[config.mk]
export PLATFORM = ihp-sg13g2
export DESIGN_NAME = bcd_scan_display_flat
export DESIGN_NICKNAME = d
export VERILOG_FILES = /design/src/rtl/bcd_scan_display_if.sv /design/src/rtl/bcd_scan_display.sv /design/src/flat_wrapper.sv
export SDC_FILE = /design/constraint.sdc
export NUM_CORES = 1
export LEC_CHECK = 0
export BUFFER_PORTS_ARGS = -buffer_cell sg13g2_buf_4
export CORE_MARGIN = 20
export CORE_UTILIZATION = 47
export CTS_CLUSTER_DIAMETER = 50
export DETAILED_ROUTE_END_ITERATION = 8
export PLACE_DENSITY = 0.68
export SYNTH_ARGS = -nofsm -noshare
export SYNTH_HDL_FRONTEND = slang
export SYNTH_SLANG_ARGS = --single-unit
[constraint.sdc]
create_clock -name clk -period 2.9 [get_ports clk]
set_input_delay 0.435 -clock clk [delete_from_list [all_inputs] [get_ports clk]]
set_output_delay 0.435 -clock clk [all_outputs]
set_load 0.01 [all_outputs]
[src/rtl/bcd_scan_display_if.sv]
// Bus bundle for bcd_scan_display: value load/increment controls in,
// multiplexed seven-segment drive and overflow pulse out.
interface bcd_scan_display_if #(
  parameter int NUM_DIGITS = 4
);
  logic                      load;
  logic                      inc;
  logic [4*NUM_DIGITS-1:0]   bcd_in;
  logic [6:0]                seg;
  logic [NUM_DIGITS-1:0]     dig_en;
  logic                      ovf;

  // Controller side: drives the value controls, observes the display.
  modport master (
    output load, inc, bcd_in,
    input  seg, dig_en, ovf
  );

  // Display side: the bcd_scan_display block itself.
  modport slave (
    input  load, inc, bcd_in,
    output seg, dig_en, ovf
  );
endinterface

[src/rtl/bcd_scan_display.sv]
// Multi-digit BCD register with decimal increment and a time-multiplexed
// seven-segment scanner. Each digit is shown for SCAN_DIV cycles in turn.
// Optional build macro BCD_SCAN_LEADING_ZERO_BLANK_EN blanks leading zero
// digits (never digit 0); without it every digit is decoded.
module bcd_scan_display #(
  parameter int NUM_DIGITS = 4,
  parameter int SCAN_DIV   = 1000
) (
  input  logic              clk,
  input  logic              rst_n,
  bcd_scan_display_if.slave bus
);

  localparam int IDX_W = (NUM_DIGITS > 1) ? $clog2(NUM_DIGITS) : 1;
  localparam int CNT_W = $clog2(SCAN_DIV);

  localparam logic [CNT_W-1:0] CNT_LAST = CNT_W'(SCAN_DIV - 1);
  localparam logic [IDX_W-1:0] IDX_LAST = IDX_W'(NUM_DIGITS - 1);

  logic [NUM_DIGITS-1:0][3:0] r_value;
  logic [CNT_W-1:0]           r_cnt;
  logic [IDX_W-1:0]           r_idx;
  logic [6:0]                 r_seg;
  logic [NUM_DIGITS-1:0]      r_dig_en;
  logic                       r_ovf;

  logic [NUM_DIGITS-1:0][3:0] w_value_inc;
  logic                       w_carry_out;
  logic [3:0]                 w_nib;
  logic [6:0]                 w_seg_dec;
  logic                       w_blank;

  // Decimal increment with ripple carry; invalid nibbles roll to 0 and carry.
  always_comb begin
    // NOTE: every always_comb output gets a default before any branch so no
    // path leaves it unassigned, which would otherwise infer a latch.
    w_value_inc = r_value;
    w_carry_out = 1'b1;
    for (int k = 0; k < NUM_DIGITS; k++) begin
      if (w_carry_out) begin
        if (r_value[k] >= 4'd9) begin
          w_value_inc[k] = 4'd0;
        end else begin
          w_value_inc[k] = r_value[k] + 4'd1;
          w_carry_out    = 1'b0;
        end
      end
    end
  end

  assign w_nib = r_value[r_idx];

  // Seven-segment decode {a,b,c,d,e,f,g}; non-decimal nibbles show a dash.
  always_comb begin
    unique case (w_nib)
      4'd0:    w_seg_dec = 7'b1111110;
      4'd1:    w_seg_dec = 7'b0110000;
      4'd2:    w_seg_dec = 7'b1101101;
      4'd3:    w_seg_dec = 7'b1111001;
      4'd4:    w_seg_dec = 7'b0110011;
      4'd5:    w_seg_dec = 7'b1011011;
      4'd6:    w_seg_dec = 7'b1011111;
      4'd7:    w_seg_dec = 7'b1110000;
      4'd8:    w_seg_dec = 7'b1111111;
      4'd9:    w_seg_dec = 7'b1111011;
      default: w_seg_dec = 7'b0000001;
    endcase
  end

`ifdef BCD_SCAN_LEADING_ZERO_BLANK_EN
  logic w_upper_zero;

  // Blank the current digit if it and every digit above it are zero.
  // Walking down from the top keeps a running "all zero so far" flag.
  always_comb begin
    w_blank      = 1'b0;
    w_upper_zero = 1'b1;
    for (int k = NUM_DIGITS - 1; k >= 1; k--) begin
      w_upper_zero = w_upper_zero & (r_value[k] == 4'd0);
      if (IDX_W'(k) == r_idx) w_blank = w_upper_zero;
    end
  end
`else
  assign w_blank = 1'b0;
`endif

  // Value register: load has priority over increment; ovf marks a wrap.
  always_ff @(posedge clk) begin
    // NOTE: sequential state uses non-blocking assignments so every register
    // samples pre-edge values regardless of statement order.
    if (!rst_n) begin
      r_value <= '0;
      r_ovf   <= 1'b0;
    end else if (bus.load) begin
      r_value <= bus.bcd_in;
      r_ovf   <= 1'b0;
    end else if (bus.inc) begin
      r_value <= w_value_inc;
      r_ovf   <= w_carry_out;
    end else begin
      r_ovf   <= 1'b0;
    end
  end

  // Scan timing: prescaler wraps at SCAN_DIV-1 and advances the digit index.
  always_ff @(posedge clk) begin
    if (!rst_n) begin
      r_cnt <= '0;
      r_idx <= '0;
    end else if (r_cnt == CNT_LAST) begin
      r_cnt <= '0;
      r_idx <= (r_idx == IDX_LAST) ? '0 : r_idx + IDX_W'(1);
    end else begin
      r_cnt <= r_cnt + CNT_W'(1);
    end
  end

  // Registered display drive, one cycle behind the index and value.
  always_ff @(posedge clk) begin
    if (!rst_n) begin
      r_seg    <= '0;
      r_dig_en <= '0;
    end else begin
      r_seg    <= w_blank ? 7'b0000000 : w_seg_dec;
      r_dig_en <= NUM_DIGITS'(1) << r_idx;
    end
  end

  assign bus.seg    = r_seg;
  assign bus.dig_en = r_dig_en;
  assign bus.ovf    = r_ovf;

endmodule

[src/flat_wrapper.sv]
// flat-port wrapper written by rule: the top's interface ports become plain ports
module bcd_scan_display_flat 
#(
  parameter int NUM_DIGITS = 4,
  parameter int SCAN_DIV   = 1000
)
  (clk, rst_n, bus_load, bus_inc, bus_bcd_in, bus_seg, bus_dig_en, bus_ovf);
  bcd_scan_display_if #(.NUM_DIGITS(NUM_DIGITS)) bus_i ();
  input  logic clk;
  input  logic rst_n;
  input wire logic [$bits(bus_i.load)-1:0] bus_load;
  input wire logic [$bits(bus_i.inc)-1:0] bus_inc;
  input wire logic [$bits(bus_i.bcd_in)-1:0] bus_bcd_in;
  output wire logic [$bits(bus_i.seg)-1:0] bus_seg;
  output wire logic [$bits(bus_i.dig_en)-1:0] bus_dig_en;
  output wire logic [$bits(bus_i.ovf)-1:0] bus_ovf;
  assign bus_i.load = bus_load;
  assign bus_i.inc = bus_inc;
  assign bus_i.bcd_in = bus_bcd_in;
  assign bus_seg = bus_i.seg;
  assign bus_dig_en = bus_i.dig_en;
  assign bus_ovf = bus_i.ovf;
  bcd_scan_display #(.NUM_DIGITS(NUM_DIGITS), .SCAN_DIV(SCAN_DIV)) u_core (.clk(clk), .rst_n(rst_n), .bus(bus_i));
endmodule
# Word level (Yosys, flattened, before mapping)
# Memory sizes are Yosys's and may differ from the RTL's. A register that Yosys moved wholly into a read port is not among the register bits.
# Cells that the tools add are included.
[classes]
n_shift = 1
div_mod_pow = 0
muxes = 18
n_addsub = 6
multipliers = 0
bitwise_logic = 3
eq_ne = 2
order_cmp = 5
n_reduce_logical = 10
[op_table]
columns = ["operator", "n"]
rows = [
  ["2-to-1 mux 16 bit", 2],
  ["2-to-1 mux 4 bit", 8],
  ["adder 4 x 1 -> 4 bit (second input constant)", 4],
  ["greater-or-equal comparator 4 bit (second input constant)", 4],
  ["adder 10 x 1 -> 10 bit (second input constant)", 1],
  ["equality test 10 bit (second input constant)", 1],
  ["binary-select mux 4 bit (select 2 bit)", 1],
  ["nonzero test 2 bit", 4],
  ["2-to-1 mux 1 bit", 6],
  ["AND reduction 2 bit", 3],
  ["OR reduction 4 bit", 1],
  ["<< shifter 1 x 2 -> 4 bit (first input constant)", 1],
  ["< comparator 2 x 3 -> 1 bit (second input constant)", 1],
  ["NOT 1 bit", 3],
  ["adder 2 x 1 -> 2 bit (second input constant)", 1],
  ["equality test 2 bit (second input constant)", 1],
  ["2-to-1 mux 2 bit", 1],
  ["OR reduction 2 bit", 1],
  ["zero test 1 bit", 1],
]
[totals]
ff_bits = 33
latchBits = 0
n_memories = 1
ram_bits = 0
wordCells = 54
rom_bits = 112
[mem_list]
columns = ["name", "words", "width", "read_ports", "rd_ports_with_merged_regs", "write_ports", "line", "rtl"]
rows = [
  ["(no name shown)", 16, 7, 1, 1, 0, "bcd_scan_display.sv:55", "unique case (w_nib)"],
]

# Depth between registers and ports, before layout
# Gate-level depths: netlist of the first run.
[depth]
word_depth = 7
mapped_depth = 6

# Worst setup path after synthesis of the first run
# OpenSTA, ideal clock, no wires.
[synth_timing]
kind = "input to register"
startpoint = "input bus_inc"
endpoint = "register u_core.r_value[14] (netlist name)"
cell_stages = 6
arrival_time_ns = 1.089
slack_ns = 1.685
required_time_ns = 2.774
path_cell_list = "and2_1 > and4_1 > buf_4 > nand4_1 > a22oi_1 > a21oi_1"
[synth_between]
elab_chain_len = 2
[synth_lines]
columns = ["item", "line", "rtl"]
rows = [
  ["start: declaration", "flat_wrapper.sv:12", "input wire logic [$bits(bus_i.inc)-1:0] bus_inc;"],
  ["nonzero test 2 bit (no source line)", "--", ""],
  ["AND reduction 2 bit (no source line)", "--", ""],
  ["end signal: assignment", "bcd_scan_display.sv:95", "r_value <= bus.bcd_in;"],
  ["end signal: assignment", "bcd_scan_display.sv:98", "r_value <= w_value_inc;"],
  ["end: declaration", "bcd_scan_display.sv:20", "logic [NUM_DIGITS-1:0][3:0] r_value;"],
]
# Every way passes these cells.
# A chain may end at the register's enable or synchronous reset.

# Final worst setup path of the first run
[layout_timing]
startpoint = "register u_core.r_idx[0]"
endpoint = "register u_core.r_seg[3], in the netlist u_core.bus.seg[3]"
[layout_between]
elab_chain_len = 2
[layout_lines]
columns = ["item", "line", "rtl"]
rows = [
  ["start: declaration", "bcd_scan_display.sv:22", "logic [IDX_W-1:0] r_idx;"],
  ["start signal: assignment", "bcd_scan_display.sv:112", "r_idx <= (r_idx == IDX_LAST) ? '0 : r_idx + IDX_W'(1);"],
  ["binary-select mux 4 bit (select 2 bit)", "bcd_scan_display.sv:51", "assign w_nib = r_value[r_idx];"],
  ["2-to-1 mux 4 bit (not written as such)", "bcd_scan_display.sv:51", ""],
  ["end: declaration", "bcd_scan_display.sv:23", "logic [6:0] r_seg;"],
]
# Every way passes these cells. The select of a mux whose other input is x is not followed.

==> impl_metrics.tcl, run 1 <==
set metrics [dict create \
    die_h_microns 132 \
    crit_chain "buf_1, mux4_1, buf_1, nand2b_1, or2_1, a21oi_1, nor2_1" \
    cp_num_buf_inv 2 \
    dieArea_sq_um 17500 \
    drt_iter0_markers 71 \
    numClockSinks 40 \
    setup_viol 0 \
    drv_cap 0 \
    avgSynthCellArea_sq_um 16.2 \
    drive_above_1_share 0.125 \
    path_depth 7 \
    rsz0062_at_grt "no" \
    antenna_found_initial 0 \
    hold_buffers 0 \
    start_util 0.500 \
    finalNetCount 351 \
    cts_htree_levels 3 \
    swShare 0.165 \
    syn_inst 248 \
    final-hold-violation-count 0 \
    viasPerCell 5.56 \
    min-delay-path-class "register to register" \
    synth_area_sq_um 4010 \
    grt_start_max_net_pins 9 \
    fmax_ghz 0.703 \
    intPower_uw 936 \
    core_sq_um 8010 \
    drc 0 \
    fin_worst_skew_ps 4.86 \
    slowest_stage "mux4_1" \
    hpwl_microns 5230 \
    finalSetupTns_ps 0 \
    insertion_delay_ps 230 \
    relSlewSlack 0.890 \
    grt_pass1_vias 1879 \
    r2r_cells 7 \
    irDropWorstVdd_mv 1.58 \
    synth_area_leaders "dfrbpq_1 (49%), nor2_1 (6.9%), o21ai_1 (5.0%)" \
    synth.distinct_cells 31 \
    grt_pass1_wl_microns 11200 \
    p_clk_frac 0.206 \
    pin_count 32 \
    rows 23 \
    die_x_microns 132 \
    synth-seq-cells 40 \
    worstSetupEndpointType "register" \
    cts.path.max_buffers 2 \
    power_density_nw_per_um2 232 \
    synth_most_common_cell "dfrbpq_1" \
    tightest_slew_ps 277 \
    metal2_length_microns 3480 \
    path_clk_slew_ps 40 \
    slew_violations 0 \
    area_delta_synth_final_pct 20.7 \
    clockRootBuffer "buf_4" \
    cts_setup_buffers 0 \
    hold_slack_ps 301 \
    switchingPower_uw 185 \
    metal4_length_microns 89 \
    synthTopCellsByCount "dfrbpq_1 (40), nor2_1 (38), o21ai_1 (22), a21oi_1 (21), nand2_1 (19)" \
    wire_per_inst_microns 20.1 \
    period_needed_ps 1420 \
    critPathMaxStageDelay_ps 350 \
    seqPwrFrac 0.706 \
    grt_use_total 0.0569 \
    worstPathArrival_ps 1540 \
    ant_nets 0 \
    crit_path_start_kind "register" \
    portBuffers 31 \
    yosysTopAreaCellShare 0.489 \
    outcome "finished clean" \
    critPathKind "register to register" \
    crit_fanout 6 \
    cp_common_cell "buf_1" \
    cts_tree "done" \
    grt_overflow 0 \
    cp.required_ps 3020 \
    ys_warn_count 1 \
    routed_wl_microns 6620 \
    place_congestion 0.489 \
    drv_fanout 0 \
    cts_resized 0 \
    holdPathStages 1 \
    numCtsBuffers 9 \
    diodes 0 \
    leakagePower_uw 0.218 \
    taps 0 \
    p_total_uw 1120 \
    synth_area_leader_cell "dfrbpq_1" \
    yosysSeqAreaShare 0.489 \
    metal3_length_microns 3050 \
    crit_family "buffers and inverters" \
    pwr-share-comb 0.089 \
    finalCritPeriodShare 0.490 \
    ys.flop_type "dfrbpq_1" \
    first_pass_iters 4 \
    vias 1830 \
]
-- layer usage --
layer   vias to the layer above  global-route usage  share of wire
Metal2                      783               0.140           0.53
Metal3                       26              0.0935           0.46
Metal1                     1021                   -              -
Metal4                        0                   0          0.013
Metal5                        -                   0              0
-- final cells by class --
type | instances | area, sq um
inverter | 13 | 70.8
sequential | 40 | 1960
multi-input combinational | 185 | 1850
fill | 448 | 3180
clock buffer | 9 | 131
tie | 40 | 290
timing repair buffer | 42 | 530
-- final timing paths --
kind         slack [ps]                         endpoint                    startpoint
max                1480     u_core.bus.seg[3]$_SDFF_PN0_  u_core.r_idx[0]$_SDFFE_PN0P_
max reg2reg        1480     u_core.bus.seg[3]$_SDFF_PN0_  u_core.r_idx[0]$_SDFFE_PN0P_
min reg2reg         300  u_core.bus.dig_en[0]$_SDFF_PP0_  u_core.r_idx[0]$_SDFFE_PN0P_
min                 300  u_core.bus.dig_en[0]$_SDFF_PP0_  u_core.r_idx[0]$_SDFFE_PN0P_
-- state kept, by name, indices dropped and copies added, names as in the netlist --
name               cells
u_core.bus.dig_en      4
u_core.r_value        16
u_core.r_cnt          10
u_core.bus.seg         7
u_core.r_idx           2
u_core.bus.ovf         1
-- per-stage QoR --
stage               worst slack (ps)  std cells  utilization  area [sq um]
CTS                             1490        329        0.603          4840
global route                    1380        329        0.603          4840
detailed placement              1500        320        0.587          4700
finish                          1480        329        0.603          4840
floorplan                       1690        287            -          4290
global placement                1510        320        0.587          4700
-- cells by family (layout without fill, tap and decap cells) --
family / after synthesis / after routing / share of synthesized area
xor+xnor: 11 / 11 / 0.0399
flops: 40 / 40 / 0.489
compound gates: 51 / 51 / 0.123
simple gates: 119 / 119 / 0.262
mux: 4 / 4 / 0.0380
other cells: 1 / 40 / 0.00181
buf+inv: 22 / 64 / 0.0462
-- power groups by stage --
| stage | registers [uW] | logic [uW] | clock network, uW |
|---|---|---|---|
| 5_1_grt | 793 | 113 | 258 |
| 2_1_floorplan | 796 | 58.1 | 0 |
| 3_3_place_gp | 800 | 97.9 | 0 |
| 4_1_cts | 791 | 99.8 | 240 |
| 6_report | 792 | 99.4 | 231 |
| 3_5_place_dp | 800 | 99.3 | 0 |
-- cell usage in the layout, fill, tap and decap left out --
cell / n
a21o_1: 1
buf_4: 40
and4_1: 1
a21oi_1: 21
or4_1: 1
nand4_1: 3
inv_1: 13
and2_1: 5
nor4_1: 4
nand3b_1: 1
nor2_1: 38
nor4_2: 1
mux4_1: 4
dfrbpq_1: 40
a221oi_1: 4
or2_1: 1
nand2b_1: 11
xnor2_1: 6
nand2_1: 19
xor2_1: 5
or3_1: 2
tiehi: 40
buf_1: 11
nor2b_1: 4
and3_1: 7
nand3_1: 6
o21ai_1: 22
nor3_1: 15
a22oi_1: 3
Power figures use the tool's default switching activity.
==> run 2: changes to the inputs <==
clock period = 1.4 ns   (was 2.9 ns; I/O delays follow)
==> run 2 against run 1 <==
Effect of this change: sequential power up 110%; flip-flop and latch count unchanged; register-to-register slack lost 1300 ps; global-route usage decreased by 0.35 points.
==> impl_metrics.tcl, run 2 (synthesis results as in run 1) <==
set metrics [dict create \
    outcome "finished clean" \
    area_delta_synth_final_pct 20.5 \
    rows 23 \
    viasPerCell 5.55 \
    cts_resized 0 \
    drive_above_1_share 0.125 \
    numCtsBuffers 9 \
    grt_use_total 0.0535 \
    insertion_delay_ps 230 \
    nFillCells 465 \
    slowest_stage "mux4_1" \
    largest_register_ffs 16 \
    critPathMaxStageDelay_ps 380 \
    fin_util 0.603 \
    antenna_found_initial 0 \
    cp_num_buf_inv 0 \
    taps 0 \
    grt_start_max_net_pins 9 \
    p_total_uw 2320 \
    worstPathArrival_ps 1320 \
    finalCritPeriodShare 0.865 \
    cts_tree "done" \
    die_h_microns 132 \
    crit_chain "mux4_1, nor2_1, nand2_1, o21ai_1, and2_1" \
    finalSetupTns_ps 0 \
    dp_cells 319 \
    core_sq_um 8010 \
    pin_count 32 \
    crit_fanout 8 \
    irDropWorstVdd_mv 8.56 \
    dieArea_sq_um 17500 \
    rsz0062_at_grt "no" \
    place_congestion 0.496 \
    cts.path.max_buffers 2 \
    hold_buffers 0 \
    clockRootBuffer "buf_4" \
    fin_worst_skew_ps 5.03 \
    final_cell_count_no_fill 328 \
    leakagePower_uw 0.215 \
    period_needed_ps 1210 \
    diodes 0 \
    grt_pass1_vias 1839 \
    cts_htree_levels 3 \
    min-delay-path-class "input pin to register" \
    regArea_sq_um 1960 \
    postPlaceCellArea_sq_um 4700 \
    power_density_nw_per_um2 481 \
    metal2_length_microns 3120 \
    fmax_ghz 0.826 \
    drv_fanout 0 \
    tightest_slew_ps 305 \
    slew_violations 0 \
    ant_nets 0 \
    crit_path_start_kind "register" \
    finish.instance_area_sq_um 4830 \
    numClockSinks 40 \
    layout_common_cells "buf_4 (40), dfrbpq_1 (40), tiehi (40), nor2_1 (38), o21ai_1 (22)" \
    regMostFlops "u_core.r_value" \
    hpwl_microns 5020 \
    final-hold-violation-count 0 \
    critPathKind "register to register" \
    start_util 0.500 \
    relSlewSlack 0.878 \
    metal4_length_microns 141 \
    metal3_length_microns 3090 \
    cts_setup_buffers 0 \
    wire_per_inst_microns 19.3 \
    die_x_microns 132 \
    portBuffers 31 \
    worstSetupEndpointType "register" \
    first_pass_iters 4 \
    drt_iter0_markers 71 \
    grt_overflow 0 \
    setup_viol 0 \
    drv_cap 0 \
    grt_pass1_wl_microns 10500 \
    drc 0 \
    crit_family "multiplexers" \
    path_clk_slew_ps 40 \
    routed_wl_microns 6350 \
    cp.required_ps 1510 \
    multiInputGateArea_sq_um 1850 \
    vias 1819 \
    finalNetCount 350 \
]
## run 2: tightest hold or removal path, stage by stage
cell	delay [ps]
buf_4	60
nand2_1	30
a21oi_1	50
## run 2: final timing paths
| check | slack (ps) | end | cells after the start | from |
|---|---|---|---|---|
| worst max-delay path | 190 | u_core.bus.seg[6]$_SDFF_PN0_ | 5 | u_core.r_idx[0]$_SDFFE_PN0P_ |
| worst min-delay path | 150 | u_core.r_value[2]$_SDFFE_PN0P_ | 3 | bus_bcd_in[2] |
| worst max register to register | 190 | u_core.bus.seg[6]$_SDFF_PN0_ | 5 | u_core.r_idx[0]$_SDFFE_PN0P_ |
| worst min register to register | 310 | u_core.r_cnt[0]$_SDFF_PP0_ | 1 | u_core.r_cnt[0]$_SDFF_PP0_ |
## run 2: through the flow
stage	worst slack, ps	hold WS [ps]
6_report	189	155
5_1_grt	107	135
4_1_cts	202	143
3_5_place_dp	206	294
3_3_place_gp	210	287
2_1_floorplan	367	273
## run 2: per-layer routing
layer	GRT usage	part of all wire
Metal5	0	0
Metal4	0	0.022
Metal3	0.0933	0.49
Metal2	0.124	0.49
## run 2: where the power goes
| part | total (uW) | switching, uW | internal [uW] |
|---|---|---|---|
| clock network | 477 | 242 | 235 |
| registers | 1640 | 36.6 | 1600 |
| logic | 205 | 104 | 101 |
## run 2: area by class of cell
cell class | count | share of cell area
Clock buffer | 9 | 0.0271
Inverter | 13 | 0.0147
Multi-Input combinational cell | 185 | 0.384
Sequential cell | 40 | 0.406
Tie cell | 40 | 0.0601
Timing Repair Buffer | 41 | 0.108
==> run 3: changes to the inputs <==
CORE_ASPECT_RATIO = 0.75   (was not set)
CTS_CLUSTER_SIZE = 8   (was not set)
==> run 3 against run 2 <==
Effect of this change: die area increased by 0.43%; flip-flop and latch count did not move; clock power up 2%; sequential share of layout area hardly changed; register-to-register slack hardly changed; critical endpoint is now u_core.bus.ovf$_SDFF_PP0_; setup slack worse by 9.5 ps; critical path depth did not move; final cell count did not move; clock-buffer cell count unchanged; cell area is essentially flat; via count rose by 1.4%.
==> impl_metrics.tcl, run 3 (synthesis results as in run 1) <==
set metrics [dict create \
    outcome "finished clean" \
    portBuffers 31 \
    leakagePower_uw 0.222 \
    regArea_sq_um 1960 \
    area_delta_synth_final_pct 20.6 \
    drive_above_1_share 0.128 \
    drt_iter0_markers 96 \
    worstSetupEndpointType "register" \
    crit_path_start_kind "register" \
    numCtsBuffers 9 \
    grt_pass1_wl_microns 10800 \
    crit_family "simple AND/OR/NAND/NOR gates" \
    grt_overflow 0 \
    critPathKind "register to register" \
    dp_slack_ps 182 \
    taps 0 \
    numClockSinks 40 \
    slowest_stage "dfrbpq_1" \
    routed.top_layer "Metal4" \
    drv_cap 0 \
    critPathMaxStageDelay_ps 260 \
    pin_count 32 \
    antenna_found_initial 0 \
    metal3_length_microns 3110 \
    setup_ws_ps 180 \
    r2r_cells 5 \
    cts_setup_buffers 0 \
    hpwl_microns 5130 \
    crit_fanout 8 \
    cts_htree_levels 3 \
    final-hold-violation-count 0 \
    wire_per_inst_microns 20.2 \
    clockRootBuffer "buf_4" \
    routed_wl_microns 6620 \
    layout_common_cells "buf_4 (40), dfrbpq_1 (40), tiehi (40), nor2_1 (38), o21ai_1 (22)" \
    slew_violations 0 \
    irDropWorstVdd_mv 4.58 \
    cts_resized 0 \
    dieArea_sq_um 17600 \
    regToRegEndpoint "u_core.bus.ovf$_SDFF_PP0_" \
    largest_register_ffs 16 \
    setup_viol 0 \
    crit_end "u_core.bus.ovf$_SDFF_PP0_" \
    drc 0 \
    period_needed_ps 1220 \
    cts_tree "done" \
    ant_nets 0 \
    fmax_ghz 0.820 \
    insertion_delay_ps 230 \
    tightest_slew_ps 358 \
    rows 20 \
    r2r_slack_ps 180 \
    die_x_microns 147 \
    grt_pass1_vias 1852 \
    regMostFlops "u_core.r_value" \
    fin_worst_skew_ps 5.21 \
    first_pass_iters 4 \
    core_sq_um 8020 \
    nFillCells 431 \
    finalNetCount 350 \
    multiInputGateArea_sq_um 1850 \
    drv_fanout 0 \
    rsz0062_at_grt "no" \
    cp_num_buf_inv 1 \
    crit_chain "and2_1, and4_1, buf_1, nand2_1, nor4_1" \
    metal4_length_microns 89 \
    crit_path_start "u_core.r_value[3]$_SDFFE_PN0P_" \
    start_util 0.500 \
    grt_start_max_net_pins 9 \
    path_depth 5 \
    metal2_length_microns 3420 \
    diodes 0 \
    viasPerCell 5.63 \
    vias 1845 \
    cp.required_ps 1480 \
    finalSetupTns_ps 0 \
    worstPathArrival_ps 1300 \
    path_clk_slew_ps 40 \
    min-delay-path-class "input pin to register" \
    cts.path.max_buffers 2 \
    power_density_nw_per_um2 483 \
    place_congestion 0.492 \
    finalCritPeriodShare 0.872 \
    reg2reg_from "u_core.r_value[3]$_SDFFE_PN0P_" \
    relSlewSlack 0.857 \
    die_h_microns 120 \
    grt_use_total 0.0545 \
    hold_buffers 0 \
]
==> run 3: changes by cell type in the layout (fill, tap and decap cells not counted) <==
cell,before,now
buf_1,10,9
buf_2,0,1
==> run 3: area by class of cell <==
type | count | share of cell area
multi-input cells | 185 | 0.384
tie cells | 40 | 0.0601
flip-flops and latches | 40 | 0.406
clock buffers | 9 | 0.0270
inverters | 13 | 0.0147
repair buffers | 41 | 0.109
==> run 3: how the worst min path moves through the flow <==
stage                                     endpoint  slack, ps                       start  depth (start not counted)
global placement        u_core.r_cnt[0]$_SDFF_PP0_        300  u_core.r_cnt[0]$_SDFF_PP0_                          1
CTS                 u_core.r_value[8]$_SDFFE_PN0P_        140               bus_bcd_in[8]                          3
detailed placement      u_core.r_cnt[0]$_SDFF_PP0_        300  u_core.r_cnt[0]$_SDFF_PP0_                          1
floorplan               u_core.r_cnt[0]$_SDFF_PP0_        270  u_core.r_cnt[0]$_SDFF_PP0_                          1
finish              u_core.r_value[8]$_SDFFE_PN0P_        150               bus_bcd_in[8]                          3
global route        u_core.r_value[8]$_SDFFE_PN0P_        130               bus_bcd_in[8]                          3
==> run 3: tightest hold or removal path, stage by stage <==
cell and delay, ps:
buf_4 60, nand2_1 30, a21oi_1 50
==> run 3: power breakdown <==
part	total (uW)	switching, uW	internal, uW
Combinational	206	105	101
Sequential	1640	37.2	1600
Clock	487	251	235
Total	2330	393	1940
==> run 3: stage by stage <==
step                      total power, uW   util  hold WS [ps]  area [sq um]  cells
after detailed placement             1860  0.586           300          4700    319
after floorplan                      1770      -           273          4290    287
final                                2330  0.602           151          4830    328
after global routing                 2420  0.602           127          4830    328
after global placement               1860  0.586           300          4700    319
after CTS                            2350  0.602           139          4830    328
==> run 3: metal layers <==
| metal | GRT usage | vias to the layer above |
|---|---|---|
| Metal2 | 0.135 | 808 |
| Metal1 | - | 1015 |
| Metal3 | 0.0891 | 22 |
| Metal4 | 0 | 0 |
| Metal5 | 0 | - |
